Note: the PDK is modified. The flow below ran on IHP SG13G2 with a modified .lib file, in which the cells' delays, pin capacitances and power were randomly rescaled. The results are therefore not those of the original IHP SG13G2. The other PDK files (.lef, .gds, wire RC) are unchanged.

[src/rtl/cpu_ctrl_pkg.sv]
// Shared definitions for the CPU control unit: opcode map, one-hot state
// encoding and the decoded instruction flag bundle.
package cpu_ctrl_pkg;

    localparam int OPC_W = 4;

    localparam logic [OPC_W-1:0] OP_STA = 4'h0;
    localparam logic [OPC_W-1:0] OP_JMP = 4'h1;
    localparam logic [OPC_W-1:0] OP_STP = 4'h2;
    localparam logic [OPC_W-1:0] OP_LDA = 4'h3;
    localparam logic [OPC_W-1:0] OP_JMS = 4'h4;
    localparam logic [OPC_W-1:0] OP_BBL = 4'h5;
    localparam logic [OPC_W-1:0] OP_JEQ = 4'h6;
    localparam logic [OPC_W-1:0] OP_JMC = 4'h7;
    localparam logic [OPC_W-1:0] OP_MUL = 4'hD;
    localparam logic [OPC_W-1:0] OP_LDR = 4'hE;

    localparam int FETCH_BIT = 0;
    localparam int EXEC1_BIT = 1;
    localparam int EXEC2_BIT = 2;
    localparam int EXEC3_BIT = 3;
    localparam int HALT_BIT  = 4;
    localparam int FAULT_BIT = 5;

    typedef enum logic [5:0] {
        S_FETCH = 6'b000001,
        S_EXEC1 = 6'b000010,
        S_EXEC2 = 6'b000100,
        S_EXEC3 = 6'b001000,
        S_HALT  = 6'b010000,
        S_FAULT = 6'b100000
    } state_t;

    typedef struct packed {
        logic sta;
        logic jmp;
        logic stp;
        logic lda;
        logic jms;
        logic bbl;
        logic jeq;
        logic jmc;
        logic mul;
        logic ldr;
    } instr_t;

endpackage

[src/rtl/op_decoder.sv]
// Combinational opcode decoder: the top four instruction bits select one flag;
// unknown opcodes decode to all-zero flags (NOP).
module op_decoder
    import cpu_ctrl_pkg::*;
#(
    parameter int OPW = 4
) (
    input  logic [OPW-1:0] inst,
    output instr_t         flags
);

    logic [OPC_W-1:0] opcode;

    assign opcode = inst[OPW-1:OPW-OPC_W];

    always_comb begin
        flags = '0;
        case (opcode)
            OP_STA:  flags.sta = 1'b1;
            OP_JMP:  flags.jmp = 1'b1;
            OP_STP:  flags.stp = 1'b1;
            OP_LDA:  flags.lda = 1'b1;
            OP_JMS:  flags.jms = 1'b1;
            OP_BBL:  flags.bbl = 1'b1;
            OP_JEQ:  flags.jeq = 1'b1;
            OP_JMC:  flags.jmc = 1'b1;
            OP_MUL:  flags.mul = 1'b1;
            OP_LDR:  flags.ldr = 1'b1;
            default: flags = '0;
        endcase
    end

endmodule

[src/rtl/control_sequencer.sv]
// CPU control unit: one-hot instruction sequencer with return-stack depth
// tracking, multiplier handshake with timeout, STP halt and sticky fault.
module control_sequencer
    import cpu_ctrl_pkg::*;
#(
    parameter int OPW         = 4,
    parameter int STACK_DEPTH = 4,
    parameter int MUL_TIMEOUT = 15
) (
    input  logic                               clk,
    input  logic                               reset,
    input  logic                               run,
    input  logic [OPW-1:0]                     inst,
    input  logic                               eq,
    input  logic                               carry,
    input  logic                               mul_done,
    output logic [5:0]                         state,
    output logic [1:0]                         jump_mux,
    output logic                               WrEn,
    output logic                               pc_load,
    output logic                               pc_inc,
    output logic                               acc_load,
    output logic                               e,
    output logic                               m,
    output logic                               push,
    output logic                               pop,
    output logic                               data_mux,
    output logic                               load_mux,
    output logic                               mul_start,
    output logic [$clog2(STACK_DEPTH+1)-1:0]   sp,
    output logic                               fault
);

    localparam int SPW = $clog2(STACK_DEPTH + 1);
    localparam int TW  = $clog2(MUL_TIMEOUT + 1);

    state_t         state_q;
    state_t         state_d;
    logic [SPW-1:0] sp_q;
    logic [TW-1:0]  timer_q;
    instr_t         ins;
    logic           stack_room;
    logic           stack_any;

    op_decoder #(.OPW(OPW)) u_dec (
        .inst  (inst),
        .flags (ins)
    );

    assign e          = ins.lda | ins.ldr | ins.mul;
    assign m          = ins.mul;
    assign data_mux   = ins.ldr;
    assign load_mux   = ins.bbl;
    assign jump_mux   = {ins.jmc, ins.bbl};
    assign stack_room = sp_q < SPW'(STACK_DEPTH);
    assign stack_any  = sp_q != '0;
    assign state      = state_q;
    assign sp         = sp_q;
    assign fault      = state_q[FAULT_BIT];

    // Timer holds the number of EXEC2 cycles already spent waiting on the multiplier.
    always_ff @(posedge clk) begin
        if (reset) begin
            state_q <= S_FETCH;
            sp_q    <= '0;
            timer_q <= '0;
        end else begin
            state_q <= state_d;
            if (push)
                sp_q <= sp_q + SPW'(1);
            else if (pop)
                sp_q <= sp_q - SPW'(1);
            if (state_q == S_EXEC2 && state_d == S_EXEC2)
                timer_q <= timer_q + TW'(1);
            else
                timer_q <= '0;
        end
    end

    always_comb begin
        state_d   = state_q;
        WrEn      = 1'b0;
        pc_load   = 1'b0;
        pc_inc    = 1'b0;
        acc_load  = 1'b0;
        push      = 1'b0;
        pop       = 1'b0;
        mul_start = 1'b0;
        case (state_q)
            S_FETCH: begin
                pc_inc  = 1'b1;
                state_d = S_EXEC1;
            end
            S_EXEC1: begin
                WrEn = ins.sta;
                if (ins.stp)
                    state_d = S_HALT;
                else if ((ins.jms && !stack_room) || (ins.bbl && !stack_any))
                    state_d = S_FAULT;
                else if (e)
                    state_d = S_EXEC2;
                else begin
                    pc_load = ins.jmp | ins.jms | ins.bbl | (ins.jeq & ~eq) | (ins.jmc & carry);
                    push    = ins.jms;
                    pop     = ins.bbl;
                    pc_inc  = ~pc_load;
                    state_d = S_FETCH;
                end
            end
            S_EXEC2: begin
                // A completion on the last allowed cycle still beats the timeout.
                if (ins.mul) begin
                    mul_start = (timer_q == '0);
                    if (mul_done)
                        state_d = S_EXEC3;
                    else if (timer_q == TW'(MUL_TIMEOUT - 1))
                        state_d = S_FAULT;
                end else begin
                    acc_load = ins.lda | ins.ldr;
                    pc_inc   = 1'b1;
                    state_d  = S_FETCH;
                end
            end
            S_EXEC3: begin
                pc_inc  = 1'b1;
                state_d = S_FETCH;
            end
            S_HALT: begin
                if (run)
                    state_d = S_FETCH;
            end
            S_FAULT: state_d = S_FAULT;
            default: state_d = S_FETCH;
        endcase
    end

endmodule

[config.mk]
export PLATFORM = ihp-sg13g2
export DESIGN_NAME = control_sequencer
export DESIGN_NICKNAME = d
export VERILOG_FILES = /design/src/rtl/cpu_ctrl_pkg.sv /design/src/rtl/op_decoder.sv /design/src/rtl/control_sequencer.sv
export SDC_FILE = /design/constraint.sdc
export NUM_CORES = 1
export LEC_CHECK = 0
export BUFFER_PORTS_ARGS = -buffer_cell sg13g2_buf_2
export CORE_AREA = 20 20 83 86
export CTS_BUF_LIST = sg13g2_buf_4
export DETAILED_ROUTE_END_ITERATION = 6
export DIE_AREA = 0 0 103 106
export LIB_FILES = /design/modified/sg13g2_stdcell_typ_1p20V_25C.lib
export PLACE_DENSITY = 0.7
export SYNTH_ARGS = -nofsm -noshare
export SYNTH_HDL_FRONTEND = slang
export SYNTH_SLANG_ARGS = --single-unit
[constraint.sdc]
create_clock -name clk -period 1.03 [get_ports clk]
set_input_delay 0.0515 -clock clk [delete_from_list [all_inputs] [get_ports clk]]
set_output_delay 0.0515 -clock clk [all_outputs]
set_load 0.05 [all_outputs]
[ihp-sg13g2_excerpts/config.mk]
# From ihp-sg13g2/config.mk (excerpt)
# The design's config.mk overrides what is set with ?=.
export DONT_USE_CELLS += \
sg13g2_lgcp_1 \
sg13g2_sighold \
sg13g2_slgcp_1 \
sg13g2_dfrbp_2
export IO_PLACER_V ?= Metal2
export IO_PLACER_H ?= Metal3
export MIN_ROUTING_LAYER    ?= Metal2
export MAX_ROUTING_LAYER    ?= Metal5
[ihp-sg13g2_excerpts/tech.lef]
# From ihp-sg13g2/lef/sg13g2_tech.lef (excerpt)
LAYER Metal2
  TYPE ROUTING ;
  DIRECTION VERTICAL ;
  PITCH 0.48 ;
  WIDTH 0.20 ;
END Metal2
LAYER Metal3
  TYPE ROUTING ;
  DIRECTION HORIZONTAL ;
  PITCH 0.42 ;
  WIDTH 0.20 ;
END Metal3
LAYER Metal4
  TYPE ROUTING ;
  DIRECTION VERTICAL ;
  PITCH 0.48 ;
  WIDTH 0.20 ;
END Metal4
LAYER Metal5
  TYPE ROUTING ;
  DIRECTION HORIZONTAL ;
  PITCH 0.42 ;
  WIDTH 0.20 ;
END Metal5
# From ihp-sg13g2/lef/sg13g2_stdcell.lef (excerpt)
SITE CoreSite
  CLASS CORE ;
  SIZE 0.48 BY 3.78 ;
END CoreSite
[ihp-sg13g2_excerpts/setRC.tcl]
# From ihp-sg13g2/setRC.tcl (excerpt)
# kohm/um and pF/um, for estimates until the routed wires are extracted.
set_layer_rc -layer Metal2 -resistance 2.53519E-03 -capacitance 1.69121E-04
set_layer_rc -layer Metal3 -resistance 1.54329E-03 -capacitance 1.82832E-04
set_layer_rc -layer Metal4 -resistance 6.31424E-04 -capacitance 1.66454E-04
set_layer_rc -layer Metal5 -resistance 6.84051E-04 -capacitance 8.57431E-05
set_wire_rc -signal -resistance 2.07259E-03 -capacitance 1.73072E-04
set_wire_rc -clock -resistance 2.48603E-03 -capacitance 1.44812E-04
[ihp-sg13g2_excerpts/modified/cells.lib]
/* modified .lib: these are not the original PDK's values */
/* Excerpt of the modified library that the flow read. It holds, for a selection of cell families,
   the type with the most total area after synthesis of run 1. It also covers part of the worst
   setup path after layout of run 1. Some of that path's arcs have their delay table, with only the
   index points near the path's slews and loads. Where several tables fit an arc's edges, the
   slowest sets its delay; tables that set no delay on this path are left out. Further tables are
   examples, with their first few index points only. Everything else is left out. */
/* /design/modified/sg13g2_stdcell_typ_1p20V_25C.lib (modified) */
library (sg13g2_stdcell_typ_1p20V_25C) {
  delay_model : table_lookup;
  capacitive_load_unit (1,pf);
  leakage_power_unit : "1pW";
  time_unit : "1ns";
  voltage_unit : "1V";
  nom_voltage : 1.2;
  power_lut_template (POWER_7x7ds1) {
    variable_1 : input_transition_time;
    variable_2 : total_output_net_capacitance;
  }
  lu_table_template (TIMING_DELAY_7x7ds1) {
    variable_1 : input_net_transition;
    variable_2 : total_output_net_capacitance;
  }
  power_lut_template (passive_POWER_7x1ds1) {
    variable_1 : input_transition_time;
  }
  cell (sg13g2_a21oi_1) {
    area : 9.072;
    cell_leakage_power : 147.675;
    pin (Y) {
      direction : "output";
      function : "!((A1*A2)+B1)";
      timing () {
        related_pin : "A1";
        timing_sense : negative_unate;
        timing_type : combinational;
        cell_rise (TIMING_DELAY_7x7ds1) {
          index_1 ("0.0186, 0.0966");
          index_2 ("0.001, 0.0234");
          values ( \
            "0.0370591, 0.141175", \
            "0.0573918, 0.166818" \
          );
        }
      }
    }
    pin (A1) {
      direction : "input";
      capacitance : 0.00316462;
    }
    pin (A2) {
      direction : "input";
      capacitance : 0.00320196;
    }
    pin (B1) {
      direction : "input";
      capacitance : 0.0030222;
    }
  }
  cell (sg13g2_and2_1) {
    area : 9.072;
    cell_leakage_power : 130.73;
    pin (X) {
      direction : "output";
      function : "(A*B)";
    }
    pin (A) {
      direction : "input";
      capacitance : 0.00292394;
    }
    pin (B) {
      direction : "input";
      capacitance : 0.00291654;
    }
  }
  cell (sg13g2_and3_2) {
    area : 12.7008;
    pin (X) {
      direction : "output";
      function : "(A*B*C)";
      timing () {
        related_pin : "A";
        timing_sense : positive_unate;
        timing_type : combinational;
        cell_rise (TIMING_DELAY_7x7ds1) {
          index_1 ("0.0186, 0.0966");
          index_2 ("0.001, 0.0468");
          values ( \
            "0.116541, 0.208665", \
            "0.152553, 0.24537" \
          );
        }
      }
    }
    pin (A) {
      direction : "input";
      capacitance : 0.00293763;
    }
    pin (B) {
      direction : "input";
      capacitance : 0.00290255;
    }
    pin (C) {
      direction : "input";
      capacitance : 0.00290702;
    }
  }
  cell (sg13g2_buf_1) {
    area : 7.2576;
    pin (X) {
      direction : "output";
      function : "A";
      timing () {
        related_pin : "A";
        timing_sense : positive_unate;
        timing_type : combinational;
        cell_rise (TIMING_DELAY_7x7ds1) {
          index_1 ("0.0966, 0.174");
          index_2 ("0.001, 0.0234");
          values ( \
            "0.106207, 0.191012", \
            "0.132849, 0.218597" \
          );
        }
      }
    }
    pin (A) {
      direction : "input";
      capacitance : 0.00205968;
    }
  }
  cell (sg13g2_buf_8) {
    area : 23.5872;
    cell_leakage_power : 561.079;
    pin (X) {
      direction : "output";
      function : "A";
    }
    pin (A) {
      direction : "input";
      capacitance : 0.00779486;
    }
  }
  cell (sg13g2_dfrbpq_1) {
    area : 48.9888;
    cell_leakage_power : 495.201;
    pin (Q) {
      direction : "output";
      function : "IQ";
    }
    pin (CLK) {
      direction : "input";
      capacitance : 0.00229883;
      internal_power () {
        rise_power (passive_POWER_7x1ds1) {
          index_1 ("0.0186, 0.0966, 0.174");
          values ( \
            "0.0132562, 0.0127926, 0.0128243" \
          );
        }
      }
    }
    pin (D) {
      direction : "input";
      capacitance : 0.00117828;
    }
    pin (RESET_B) {
      direction : "input";
      capacitance : 0.00422193;
    }
    ff (IQ,IQN) {
      clear : "RESET_B'";
      clocked_on : "CLK";
      next_state : "D";
    }
  }
  cell (sg13g2_dfrbpq_2) {
    area : 50.8032;
    pin (Q) {
      direction : "output";
      function : "IQ";
      timing () {
        related_pin : "CLK";
        timing_sense : non_unate;
        timing_type : rising_edge;
        cell_fall (TIMING_DELAY_7x7ds1) {
          index_1 ("0.0186, 0.0966");
          index_2 ("0.001, 0.0468");
          values ( \
            "0.121761, 0.167293", \
            "0.149192, 0.194672" \
          );
        }
      }
    }
    pin (CLK) {
      direction : "input";
      capacitance : 0.00230662;
    }
    pin (D) {
      direction : "input";
      capacitance : 0.00118132;
    }
    pin (RESET_B) {
      direction : "input";
      capacitance : 0.0042585;
    }
    ff (IQ,IQN) {
      clear : "RESET_B'";
      clocked_on : "CLK";
      next_state : "D";
    }
  }
  cell (sg13g2_inv_1) {
    area : 5.4432;
    cell_leakage_power : 86.3144;
    pin (Y) {
      direction : "output";
      function : "!(A)";
      timing () {
        related_pin : "A";
        timing_sense : negative_unate;
        timing_type : combinational;
        cell_rise (TIMING_DELAY_7x7ds1) {
          index_1 ("0.0186, 0.0966, 0.174");
          index_2 ("0.001, 0.0234, 0.039");
          values ( \
            "0.0158348, 0.0653706, 0.0986655", \
            "0.0306717, 0.0980818, 0.132703", \
            "0.0380837, 0.123993, 0.162652" \
          );
        }
      }
    }
    pin (A) {
      direction : "input";
      capacitance : 0.00229396;
    }
  }
  cell (sg13g2_nand2_1) {
    area : 7.2576;
    cell_leakage_power : 115.369;
    pin (Y) {
      direction : "output";
      function : "!(A*B)";
    }
    pin (A) {
      direction : "input";
      capacitance : 0.00352083;
    }
    pin (B) {
      direction : "input";
      capacitance : 0.00363331;
    }
  }
  cell (sg13g2_nand3b_1) {
    area : 12.7008;
    pin (Y) {
      direction : "output";
      function : "!(!A_N*B*C)";
      timing () {
        related_pin : "B";
        timing_sense : negative_unate;
        timing_type : combinational;
        cell_fall (TIMING_DELAY_7x7ds1) {
          index_1 ("0.0186, 0.0966");
          index_2 ("0.001, 0.0234");
          values ( \
            "0.041049, 0.140467", \
            "0.0591504, 0.164935" \
          );
        }
      }
    }
    pin (A_N) {
      direction : "input";
      capacitance : 0.00271152;
    }
    pin (B) {
      direction : "input";
      capacitance : 0.00362717;
    }
    pin (C) {
      direction : "input";
      capacitance : 0.0036476;
    }
  }
  cell (sg13g2_nor2_1) {
    area : 7.2576;
    cell_leakage_power : 66.3388;
    pin (Y) {
      direction : "output";
      function : "!(A+B)";
      internal_power () {
        related_pin : "B";
        rise_power (POWER_7x7ds1) {
          index_1 ("0.0186, 0.0966, 0.174");
          index_2 ("0.001, 0.0234");
          values ( \
            "0.00152439, 0.00180951", \
            "0.00146746, 0.00163666", \
            "0.00157262, 0.00162156" \
          );
        }
      }
    }
    pin (A) {
      direction : "input";
      capacitance : 0.00252376;
    }
    pin (B) {
      direction : "input";
      capacitance : 0.00242282;
    }
  }
  cell (sg13g2_nor3_2) {
    area : 16.3296;
    pin (Y) {
      direction : "output";
      function : "!(A+B+C)";
      timing () {
        related_pin : "A";
        timing_sense : negative_unate;
        timing_type : combinational;
        cell_rise (TIMING_DELAY_7x7ds1) {
          index_1 ("0.0186, 0.0966, 0.174");
          index_2 ("0.001, 0.0468");
          values ( \
            "0.0775006, 0.304709", \
            "0.105328, 0.335077", \
            "0.12185, 0.359205" \
          );
        }
      }
    }
    pin (A) {
      direction : "input";
      capacitance : 0.00478054;
    }
    pin (B) {
      direction : "input";
      capacitance : 0.00477399;
    }
    pin (C) {
      direction : "input";
      capacitance : 0.00462464;
    }
  }
  cell (sg13g2_o21ai_1) {
    area : 9.072;
    cell_leakage_power : 135.505;
    pin (Y) {
      direction : "output";
      function : "!((A1+A2)*B1)";
      timing () {
        related_pin : "B1";
        timing_sense : negative_unate;
        timing_type : combinational;
        when : "(!A1 * A2)";
        cell_rise (TIMING_DELAY_7x7ds1) {
          index_1 ("0.0186, 0.0966");
          index_2 ("0.001, 0.0234");
          values ( \
            "0.0212312, 0.084129", \
            "0.0404935, 0.119277" \
          );
        }
      }
      internal_power () {
        related_pin : "B1";
        rise_power (POWER_7x7ds1) {
          index_1 ("0.0186, 0.0966");
          index_2 ("0.001, 0.0234, 0.039");
          values ( \
            "0.00119104, 0.00155222, 0.00154686", \
            "0.00108318, 0.00138622, 0.00141363" \
          );
        }
      }
    }
    pin (A1) {
      direction : "input";
      capacitance : 0.00407958;
    }
    pin (A2) {
      direction : "input";
      capacitance : 0.00404213;
    }
    pin (B1) {
      direction : "input";
      capacitance : 0.00388365;
    }
  }
  cell (sg13g2_or2_1) {
    area : 9.072;
    cell_leakage_power : 112.597;
    pin (X) {
      direction : "output";
      function : "(A+B)";
      timing () {
        related_pin : "A";
        timing_sense : positive_unate;
        timing_type : combinational;
        cell_rise (TIMING_DELAY_7x7ds1) {
          index_1 ("0.0186, 0.0966");
          index_2 ("0.001, 0.0234");
          values ( \
            "0.05073, 0.110107", \
            "0.0841774, 0.144025" \
          );
        }
      }
    }
    pin (A) {
      direction : "input";
      capacitance : 0.00227125;
    }
    pin (B) {
      direction : "input";
      capacitance : 0.00211335;
    }
  }
  cell (sg13g2_tiehi) {
    area : 7.2576;
    cell_leakage_power : 66.1954;
    pin (L_HI) {
      direction : "output";
      function : "1";
    }
  }
  cell (sg13g2_xnor2_1) {
    area : 14.5152;
    cell_leakage_power : 255.145;
    pin (Y) {
      direction : "output";
      function : "!(A^B)";
      timing () {
        related_pin : "A";
        timing_sense : non_unate;
        timing_type : combinational;
        cell_rise (TIMING_DELAY_7x7ds1) {
          index_1 ("0.0186, 0.0966, 0.174");
          index_2 ("0.001, 0.0234, 0.039");
          values ( \
            "0.0511323, 0.17523, 0.259766", \
            "0.0770215, 0.205468, 0.290346", \
            "0.0931044, 0.231585, 0.317196" \
          );
        }
      }
    }
    pin (A) {
      direction : "input";
      capacitance : 0.00477852;
    }
    pin (B) {
      direction : "input";
      capacitance : 0.00432506;
    }
  }
}
(results with the modified .lib)
[The excerpt's cells in the synthesized netlist of run 1]
Instances and area
  dfrbpq_1: number 13, area of all instances 636.9 µm²
  nor2_1: number 16, area of all instances 116.1 µm²
  o21ai_1: number 11, area of all instances 99.8 µm²
  a21oi_1: number 10, area of all instances 90.7 µm²
  nand2_1: number 10, area of all instances 72.6 µm²
  inv_1: number 11, area of all instances 59.9 µm²
  and2_1: number 5, area of all instances 45.4 µm²
  xnor2_1: number 3, area of all instances 43.5 µm²
  buf_8: number 1, area of all instances 23.6 µm²
  buf_1: number 3, area of all instances 21.8 µm²
  or2_1: number 2, area of all instances 18.1 µm²
  nor3_2: number 1, area of all instances 16.3 µm²
  nand3b_1: number 1, area of all instances 12.7 µm²
  tiehi: number 1, area of all instances 7.3 µm²
  types not in the excerpt (12): number 44, area of all instances 466.2 µm²
  total: number 132, area of all instances 1730.9 µm²

[Worst setup path after layout of run 1, arc by arc]
With extracted wires. A load is pins plus wire; the timer also models wire resistance, so a delay can differ from the table's value at that load.
Launch
  path kind: reg2out
  launch clock arrival: 0.2299 ns
Arc by arc
  dfrbpq_2: pins CLK to Q, edge in and out rise to fall, wire delay to the input 0.0000 ns, slew at the input 0.0663 ns, fanout 2, output load 0.0117 pF, cell delay 0.1491 ns
  nor3_2: pins A to Y, edge in and out fall to rise, wire delay to the input 0.0001 ns, slew at the input 0.0229 ns, fanout 4, output load 0.0142 pF, cell delay 0.1443 ns
  buf_1: pins A to X, edge in and out rise to rise, wire delay to the input 0.0001 ns, slew at the input 0.1331 ns, fanout 1, output load 0.0062 pF, cell delay 0.1385 ns
  and3_2: pins A to X, edge in and out rise to rise, wire delay to the input 0.0001 ns, slew at the input 0.0488 ns, fanout 3, output load 0.0269 pF, cell delay 0.1823 ns
  nand3b_1: pins B to Y, edge in and out rise to fall, wire delay to the input 0.0005 ns, slew at the input 0.0821 ns, fanout 1, output load 0.0064 pF, cell delay 0.0809 ns
  o21ai_1: pins B1 to Y, edge in and out fall to rise, wire delay to the input 0.0001 ns, slew at the input 0.0598 ns, fanout 1, output load 0.0089 pF, cell delay 0.0565 ns
  buf_8: pins A to X, edge in and out rise to rise, wire delay to the input 0.0001 ns, slew at the input 0.0973 ns, fanout 1, output load 0.0526 pF, cell delay 0.1461 ns
End of the path
  arrival: 1.1294 ns
  data required time: 0.9785 ns
  path slack: -0.1509 ns

(results with the modified .lib)
==> qor.yml, run 1 <==
clkSinkCount: 13
min_from: "reset"
path_cells: "nor3_2 -> buf_1 -> and3_2 -> nand3b_1 -> o21ai_1 -> buf_8"
peakVddDrop_mv: 6.284
start_util: 0.4587
ys_types: 26
cp-start-kind: "flop"
yosysSeqAreaShare: 0.3679
finalSetupViolCount: 9
wl_metal4_um: 204
antenna_found_initial: 0
grt_use_metal4: 0.002299
fin_ws_ns: -0.1509
final_nets: 213
yosys-top-cells-count: "16 x nor2_1, 13 x dfrbpq_1, 11 x inv_1, 11 x o21ai_1"
reg2reg_slack_ns: -0.09
vias: 1147
p_leak_nw: 99.95
syn_to_final_growth_pct: 45.39
ys_ff_latch: 13
fp.dieW_um: 103
drt_first_pass_iters: 4
synth.largest_area_cell: "dfrbpq_1"
synth.top_cell.area_share: 0.3679
synth_top_flop_cell: "dfrbpq_1"
synth_warnings: 1
max_freq_ghz: 0.8468
fillers: 198
drv_fanout: 0
grt_start_max_net_pins: 9
syn_inst: 132
failed_checks: "negative setup slack"
finalClockSkew_ns: 0.007374
clk_pin_slew_ns: 0.07
layout-drive-gt1-share: 0.3168
cts_made_buffers: 3
wl_metal3_um: 1730
portBuffers: 32
fin_crit_sh: 1.146
synth_area_sq_mm: 0.001731
dp_hpwl_um: 3345
overflow: 0
p_per_area_mw_per_mm2: 510.1
status: "complete, but fails checks"
clockBufferDepth: 2
pin_count: 33
min_period_ns: 1.181
grt_pass1_wl_um: 6825
cp_max_fo: 4
seqCellArea_sq_um: 642.3
routed_wl_um: 4465
insertion_delay_ns: 0.23
cp_num_buf_inv: 2
hold_path_end: "sp[1]"
max_stage_delay_ns: 0.18
dieArea_sq_mm: 0.01092
htreeDepth: 1
r2r_cells: 8
worstMarginPinSlew_ns: 0.2014
critPathKind: "flop to output pin"
diodes: 0
grt_pass1_vias: 1071
hold_viol: 0
use_metal3: 0.07670
gp_congestion: 0.4715
ant_nets: 0
core_sq_mm: 0.003774
yosysMostFrequentCell: "nor2_1"
worst_setup_path_end_kind: "output pin"
die_h_um: 106
syn_area_per_cell_sq_um: 13.11
grt_usage: 0.05645
worstPathArrival_ns: 1.13
grtUsagemetal2: 0.1600
grt_setup_unrepaired: "true"
tns_ns: -0.8392
synth.area.top_cells: "dfrbpq_1 37%, nor2_1 6.7%, o21ai_1 5.8%"
critical-path-top-delay-family: "simple AND/OR/NAND/NOR gates"
wl_per_cell_um: 22.10
slew_headroom: 0.9197
cp.required_ns: 0.98
num_rows: 16
top_usage_layer: "Metal2"
holdPathStages: 2
drv_cap: 0
totalPowerFinal_w: 0.001284
tap_cells: 0
root_buffer: "buf_4"
slew_violations: 0
cp_slowest_cell: "and3_2"
wirelength_metal2_um: 2529
hold_class: "primary input to flop"
drc_errors: 0
cts_tree: "done"
finalHoldWorstSlack_ns: 0.02490
reg2reg_from: "sp[0]"
via_per_inst: 5.678
regToRegEndpoint: "state[0]"
drt-initial-drc-count: 111
multi_input_area_sq_mm: 0.001043
[area by class of cell]
cell class,instances,area share
Clock inverter,1,0.002163
Clock buffer,3,0.01730
Inverter,11,0.02379
Timing Repair Buffer,59,0.2495
Sequential cell,13,0.2552
Multi-Input combinational cell,102,0.4146
Tie cell,13,0.03749
[repair_timing]
| action | in CTS | in global routing |
|---|---|---|
| endpoints found under the setup margin | 7 | 17 |
| resized for setup | 25 | 13 |
| setup buffers | 10 | 9 |
| pin swaps | 9 | 14 |
| hold endpoints to repair | 0 | 1 |
| hold buffers | 0 | 1 |
[where the power goes]
group / total [W] / switching [W] / internal, W
logic: 0.000251 / 0.000169 / 0.0000817
registers: 0.000844 / 0.0000105 / 0.000833
clock network: 0.000189 / 0.000109 / 0.0000794
total: 0.00128 / 0.000289 / 0.000995
[metrics by stage]
stage / util / cell area (sq um) / setup slack [ns] / cells
finish: 0.6668 / 2517 / -0.1509 / 202
global route: 0.6668 / 2517 / -0.2066 / 202
CTS: 0.6399 / 2415 / -0.09154 / 196
detailed placement: 0.5697 / 2150 / 0.05326 / 182
global placement: 0.5697 / 2150 / 0.08290 / 182
floorplan: - / 1840 / -0.07716 / 144
[layer usage]
| metal | vias to the layer above | part of all wire |
|---|---|---|
| Metal5 | - | 0 |
| Metal4 | 0 | 0.046 |
| Metal3 | 45 | 0.39 |
| Metal2 | 510 | 0.57 |
| Metal1 | 592 | - |
[worst max path at each step]
stage               slack, ns      from     end  depth (start not counted)
global placement         0.08  state[5]    WrEn                          5
floorplan               -0.08  state[2]    WrEn                          4
detailed placement       0.05  state[0]    WrEn                          5
finish                  -0.15  state[0]  pc_inc                          6
global route            -0.21  state[0]  pc_inc                          6
CTS                     -0.09  state[3]    WrEn                          5
[kinds of logic after synthesis]
logic type,share of synthesized area
and+or+nand+nor,0.3690
AOI/OAI and AO/OA,0.1478
buffers and inverters,0.06919
DFF,0.3679
xor gates and xnor gates,0.04193
other,0.004193
[worst reg2reg max path: stages, from the launching register on]
cell	delay (ns)
dfrbpq_1	0.18
or2_1	0.13
o21ai_1	0.18
a21oi_2	0.10
buf_1	0.10
buf_1	0.09
buf_1	0.09
a221oi_1	0.11
nand2b_1	0.06
[state kept, by name, indices dropped and copies added (netlist names)]
register	flops
sp	3
state	6
timer_q	4
[layout by cell type, fill, tap and decap left out, drive strengths merged, types with 4 or more instances in the layout]
cell type / netlist / routed
nor4: 6 / 6
a21oi: 10 / 10
tiehi: 1 / 13
nand2: 10 / 10
inv: 11 / 12
nor3: 10 / 10
buf: 5 / 61
dfrbpq: 13 / 13
nor2: 18 / 18
and2: 5 / 5
nand2b: 7 / 7
o21ai: 11 / 11
nand3: 4 / 4
No activity file was read; power rests on OpenSTA's default activity.
==> run 2, diff against run 1 <==
clock period = 1.25 ns   (was 1.03 ns; I/O delays follow)
(results with the modified .lib)
==> qor.yml, run 2 (synthesized netlist as in run 1, its figures left out) <==
grt_start_max_net_pins: 9  # unchanged
grt_usage: 0.05279  # -0.003661
start_util: 0.4587  # unchanged
fin_util: 0.5889  # -0.07788
wl_per_cell_um: 22.05  # -0.25%
root_buffer: "buf_4"
reg2reg_slack_ns: 0.17  # +0.26 ns
fin_crit_sh: 0.9449
wirelength_metal2_um: 2354  # -6.9%
p_leak_nw: 111.7  # +12%
fp.dieW_um: 103  # unchanged
core_sq_mm: 0.003774  # unchanged
setup.worst_path.start: "state[0]"
cp_max_fo: 6  # +2
reg2reg_from: "state[0]"
dp_hpwl_um: 3353  # +0.24%
portBuffers: 32  # unchanged
dieArea_sq_mm: 0.01092  # unchanged
layout-drive-gt1-share: 0.2258  # -0.09103
worstPathArrival_ns: 1.12  # about the same
hold_viol: 0  # unchanged
die_h_um: 106  # unchanged
tap_cells: 0  # unchanged
overflow: 0  # unchanged
cell_internal_pwr_w: 0.0008000  # -20%
clockBufferDepth: 2  # unchanged
insertion_delay_ns: 0.23  # about the same
cp.required_ns: 1.19  # +0.21 ns
antenna_found_initial: 0  # unchanged
critPathKind: "flop to output pin"
syn_to_final_growth_pct: 28.41
instances_no_fill: 186  # -7.9%
drt_first_pass_iters: 4  # unchanged
tns_ns: 0  # +0.8392 ns
diodes: 0  # unchanged
p_per_area_mw_per_mm2: 460.8  # -9.7%
finalHoldWorstSlack_ns: 0.01024  # -0.01466 ns
vias: 1051  # -8.4%
ant_nets: 0  # unchanged
drt-initial-drc-count: 62  # -44%
swShare: 0.2188  # -0.006353
grt_setup_unrepaired: "true"
max_freq_ghz: 0.8466
wl_metal4_um: 164  # -20%
seqPwrFrac: 0.680  # +0.023
cts_hold_buf: 0  # unchanged
routed_wl_um: 4101  # -8.2%
comb_power_share: 0.169  # -0.026
clk_pin_slew_ns: 0.06  # about the same
hold_class: "primary input to flop"
regToRegEndpoint: "sp[2]"
num_rows: 16  # unchanged
crit_path_end: "pc_load"
worstMarginPinSlew_ns: 0.1985  # -0.002928 ns
peakVddDrop_mv: 6.384  # +1.6%
slew_headroom: 0.9208  # +0.001168
p_switching_w: 0.0002241  # -22%
cp-start-kind: "flop"
largest_reg_flops: 6  # unchanged
wl_metal3_um: 1582  # -8.6%
grt_pass1_wl_um: 6444  # -5.6%
drc_errors: 0  # unchanged
finalClockSkew_ns: 0.003748  # -0.003626 ns
status: "completed"
drv_fanout: 0  # unchanged
finalSetupViolCount: 0  # -9
final_nets: 197  # -7.5%
final_common_cell: "buf_2"
min_period_ns: 1.181
drv_cap: 0  # unchanged
cts_tree: "done"
clkSinkCount: 13  # unchanged
dp.cells: 176  # -3.3%
grt_pass1_vias: 1005  # -6.2%
worst_setup_path_end_kind: "output pin"
via_per_inst: 5.651  # -0.49%
r2r_cells: 6  # -2
htreeDepth: 1  # unchanged
clkPwrFrac: 0.151  # +0.004
pin_count: 33  # unchanged
slew_violations: 0  # unchanged
gp_congestion: 0.4819  # +2.2%
layout_common_cells: "29 x buf_2, 15 x nor2_1, 13 x dfrbpq_1, 13 x tiehi, 12 x inv_1"
cts_made_buffers: 3  # unchanged
==> run 2: worst min-delay path by stage <==
stage	start	end	slack (ns)	cells past startpoint
final	mul_done	state[3]	0.01	3
after global routing	mul_done	state[3]	0.01	3
after CTS	mul_done	state[3]	0.01	3
after detailed placement	timer_q[0]	timer_q[0]	0.24	1
after global placement	timer_q[0]	timer_q[0]	0.24	1
after floorplan	reset	sp[1]	0.10	1
==> run 2: worst max-delay path, cell delays in order, from the launching register on <==
cell	delay, ns
dfrbpq_1	0.17
nor3_2	0.16
nand3_1	0.16
a21oi_2	0.11
and2_1	0.11
buf_2	0.18
==> run 2: timing repair <==
item / 4_1_cts / 5_1_grt
endpoints found under the setup margin: 3 / 6
resized for setup: 2 / 5
pin swaps: 1 / 3
setup buffers: 2 / 4
==> run 2: metal layers <==
metal / global-route usage / share of wire
Metal2: 0.1540 / 0.57
Metal5: 0 / 0
Metal3: 0.07011 / 0.39
Metal4: 0 / 0.040
==> run 2: cell type report <==
type | count | area, sq um
timing repair buffer | 43 | 395.5
inverter | 11 | 59.88
sequential | 13 | 636.9
clock buffer | 3 | 43.55
fill | 235 | 1551
tie | 13 | 94.35
clock inverter | 1 | 5.443
multi-input combinational | 102 | 987.0
==> run 2: through the flow <==
stage                     area [sq um]  power [W]  setup WS (ns)
final                             2223   0.001024        0.06883
after global routing              2223   0.001060      -0.001596
after detailed placement          2096  0.0008713         0.2117
after CTS                         2165   0.001020        0.01507
after floorplan                   1829  0.0008231        0.07652
after global placement            2096  0.0008676         0.2383
==> run 2: power groups by stage <==
stage | Combinational, W | Sequential [W] | Clock [W]
after detailed placement | 0.000162 | 0.000709 | 0
final | 0.000173 | 0.000697 | 0.000155
after global placement | 0.000159 | 0.000708 | 0
after CTS | 0.000165 | 0.000697 | 0.000159
after global routing | 0.000189 | 0.000697 | 0.000174
after floorplan | 0.000101 | 0.000722 | 0
==> run 3, diff against run 2 <==
--- a/config.mk
+++ b/config.mk
@@ -8,8 +8,10 @@
 export BUFFER_PORTS_ARGS = -buffer_cell sg13g2_buf_2
-export CORE_AREA = 20 20 83 86
+export CELL_PAD_IN_SITES_DETAIL_PLACEMENT = 1
+export CELL_PAD_IN_SITES_GLOBAL_PLACEMENT = 1
+export CORE_MARGIN = 20
+export CORE_UTILIZATION = 40
 export CTS_BUF_LIST = sg13g2_buf_4
 export DETAILED_ROUTE_END_ITERATION = 6
-export DIE_AREA = 0 0 103 106
 export LIB_FILES = /design/modified/sg13g2_stdcell_typ_1p20V_25C.lib
-export PLACE_DENSITY = 0.7
+export PLACE_DENSITY_LB_ADDON = 0.1
 export SYNTH_ARGS = -nofsm -noshare
--- a/constraint.sdc
+++ b/constraint.sdc
@@ -3,2 +3,2 @@
 set_output_delay 0.0625 -clock clk [all_outputs]
-set_load 0.05 [all_outputs]
+set_load 0.005 [all_outputs]
(results with the modified .lib)
==> qor.yml, run 3 (synthesized netlist as in run 1, its figures left out) <==
status: "completed"
slew_headroom: 0.9213  # about the same
cp_max_fo: 6  # unchanged
drv_fanout: 0  # unchanged
via_per_inst: 5.720  # +1.2%
post-place-ws_ns: 0.1820  # -0.02971 ns
hold_viol: 0  # unchanged
die_h_um: 105.8  # -0.21%
worstPathArrival_ns: 1.10  # -0.02 ns
vias: 1041  # -0.95%
fin_util: 0.5455  # -0.04345
clk_pin_slew_ns: 0.06  # about the same
drc_errors: 0  # unchanged
critical-path-top-delay-family: "simple AND/OR/NAND/NOR gates"
root_buffer: "buf_4"
critPathKind: "flop to output pin"
fp.dieW_um: 105.8  # +2.7%
grt_pass1_wl_um: 6854  # +6.4%
final_common_cell: "buf_2"
grt_pass1_vias: 1076  # +7.1%
min_period_ns: 1.159  # -0.02244 ns
gp_congestion: 0.4879  # +1.2%
largest_reg_flops: 6  # unchanged
slew_violations: 0  # unchanged
grt_setup_unrepaired: "false"
tns_ns: 0  # unchanged
antenna_found_initial: 0  # unchanged
start_util: 0.4384  # -0.02023
portBuffers: 32  # unchanged
pin_count: 33  # unchanged
max_freq_ghz: 0.8630  # +1.9%
finalClockSkew_ns: 0.004396  # +0.0006482 ns
fin_ws_ns: 0.09126  # +0.02244 ns
clkSinkCount: 13  # unchanged
finalSetupViolCount: 0  # unchanged
p_leak_nw: 106.8  # -4.4%
worst_setup_path_end_kind: "output pin"
peakVddDrop_mv: 3.623  # -43%
htreeDepth: 1  # unchanged
worstMarginPinSlew_ns: 0.1974  # -0.001085 ns
reg2reg_slack_ns: 0.17  # about the same
cp_num_buf_inv: 1  # unchanged
overflow: 0  # unchanged
drt-initial-drc-count: 40  # -35%
max_stage_delay_ns: 0.19  # about the same
insertion_delay_ns: 0.22  # about the same
path_cells: "nor3_2 -> nand3_1 -> nor4_1 -> buf_2"
layout_common_cells: "32 x buf_2, 16 x nor2_1, 13 x dfrbpq_1, 13 x tiehi, 12 x inv_1"
final_nets: 193  # -2.0%
layout-drive-gt1-share: 0.2198  # -0.006026
dieArea_sq_mm: 0.01119  # +2.5%
p_per_area_mw_per_mm2: 447.7  # -2.9%
clockBufferDepth: 2  # unchanged
wl_per_cell_um: 23.10  # +4.8%
grt_start_max_net_pins: 9  # unchanged
cp_slowest_cell: "nand3_1"
hold_class: "primary input to flop"
cts_made_buffers: 3  # unchanged
fin_crit_sh: 0.9270  # -0.01795
diodes: 0  # unchanged
cp.required_ns: 1.19  # about the same
cts_hold_buf: 0  # unchanged
ant_nets: 0  # unchanged
num_rows: 16  # unchanged
tap_cells: 0  # unchanged
syn_to_final_growth_pct: 24.42
drt_first_pass_iters: 4  # unchanged
cts_tree: "done"
grt_usage: 0.05563  # +0.002846
dp_hpwl_um: 3584  # +6.9%
routed_wl_um: 4205  # +2.5%
core_sq_mm: 0.003948  # +4.6%
cp-start-kind: "flop"
drv_cap: 0  # unchanged
[run 3: path summary, 6_finish.rpt]
kind	startpoint	endpoint	cells after the start
setup reg to reg	state[0]	sp[1]	6
hold reg to reg	sp[2]	sp[2]	2
hold / removal	mul_done	state[3]	3
setup / recovery	state[0]	WrEn	4
[run 3: cell type report]
cell class | count | area (sq um)
Fill cell | 326 | 1794
Multi-Input combinational cell | 102 | 972.5
Sequential cell | 13 | 636.9
Timing Repair Buffer | 39 | 341.1
Tie cell | 13 | 94.35
Inverter | 11 | 59.88
Clock buffer | 3 | 43.55
Clock inverter | 1 | 5.443
[run 3: power breakdown]
| group | internal, W | switching, W | total (W) |
|---|---|---|---|
| registers | 0.000686 | 0.0000123 | 0.000698 |
| clock network | 0.0000653 | 0.0000811 | 0.000146 |
| logic | 0.0000445 | 0.0000752 | 0.000120 |
[run 3: repair_timing]
action | in CTS | in global routing
gates resized for setup | 0 | 2
setup endpoints to repair | 0 | 4
setup buffers | 0 | 3
[run 3: layer usage]
metal / share of wire / wire (um) / track usage / vias to the layer above
Metal3: 0.41 / 1714 / 0.07769 / 20
Metal5: 0 / 0 / 0 / -
Metal1: - / - / - / 552
Metal2: 0.58 / 2445 / 0.1552 / 469
Metal4: 0.011 / 45 / 0 / 0
[run 3: per-stage QoR]
| step | total power [W] | hold slack [ns] | area, sq um | instances |
|---|---|---|---|---|
| 2_1_floorplan | 0.0007781 | 0.1011 | 1818 | 144 |
| 3_3_place_gp | 0.0008242 | 0.2426 | 2077 | 175 |
| 3_5_place_dp | 0.0008257 | 0.2463 | 2077 | 175 |
| 4_1_cts | 0.0009690 | 0.02441 | 2126 | 179 |
| 5_1_grt | 0.001005 | 0.02904 | 2154 | 182 |
| 6_report | 0.0009641 | 0.02875 | 2154 | 182 |
[run 3: worst register-to-register path: cells and delay by family (launching register included)]
family                 cells  stage delay (ns)
AOI/OAI and AO/OA          2             0.13
buffers and inverters      1             0.14
DFF                        1             0.17
and+or+nand+nor            3             0.55
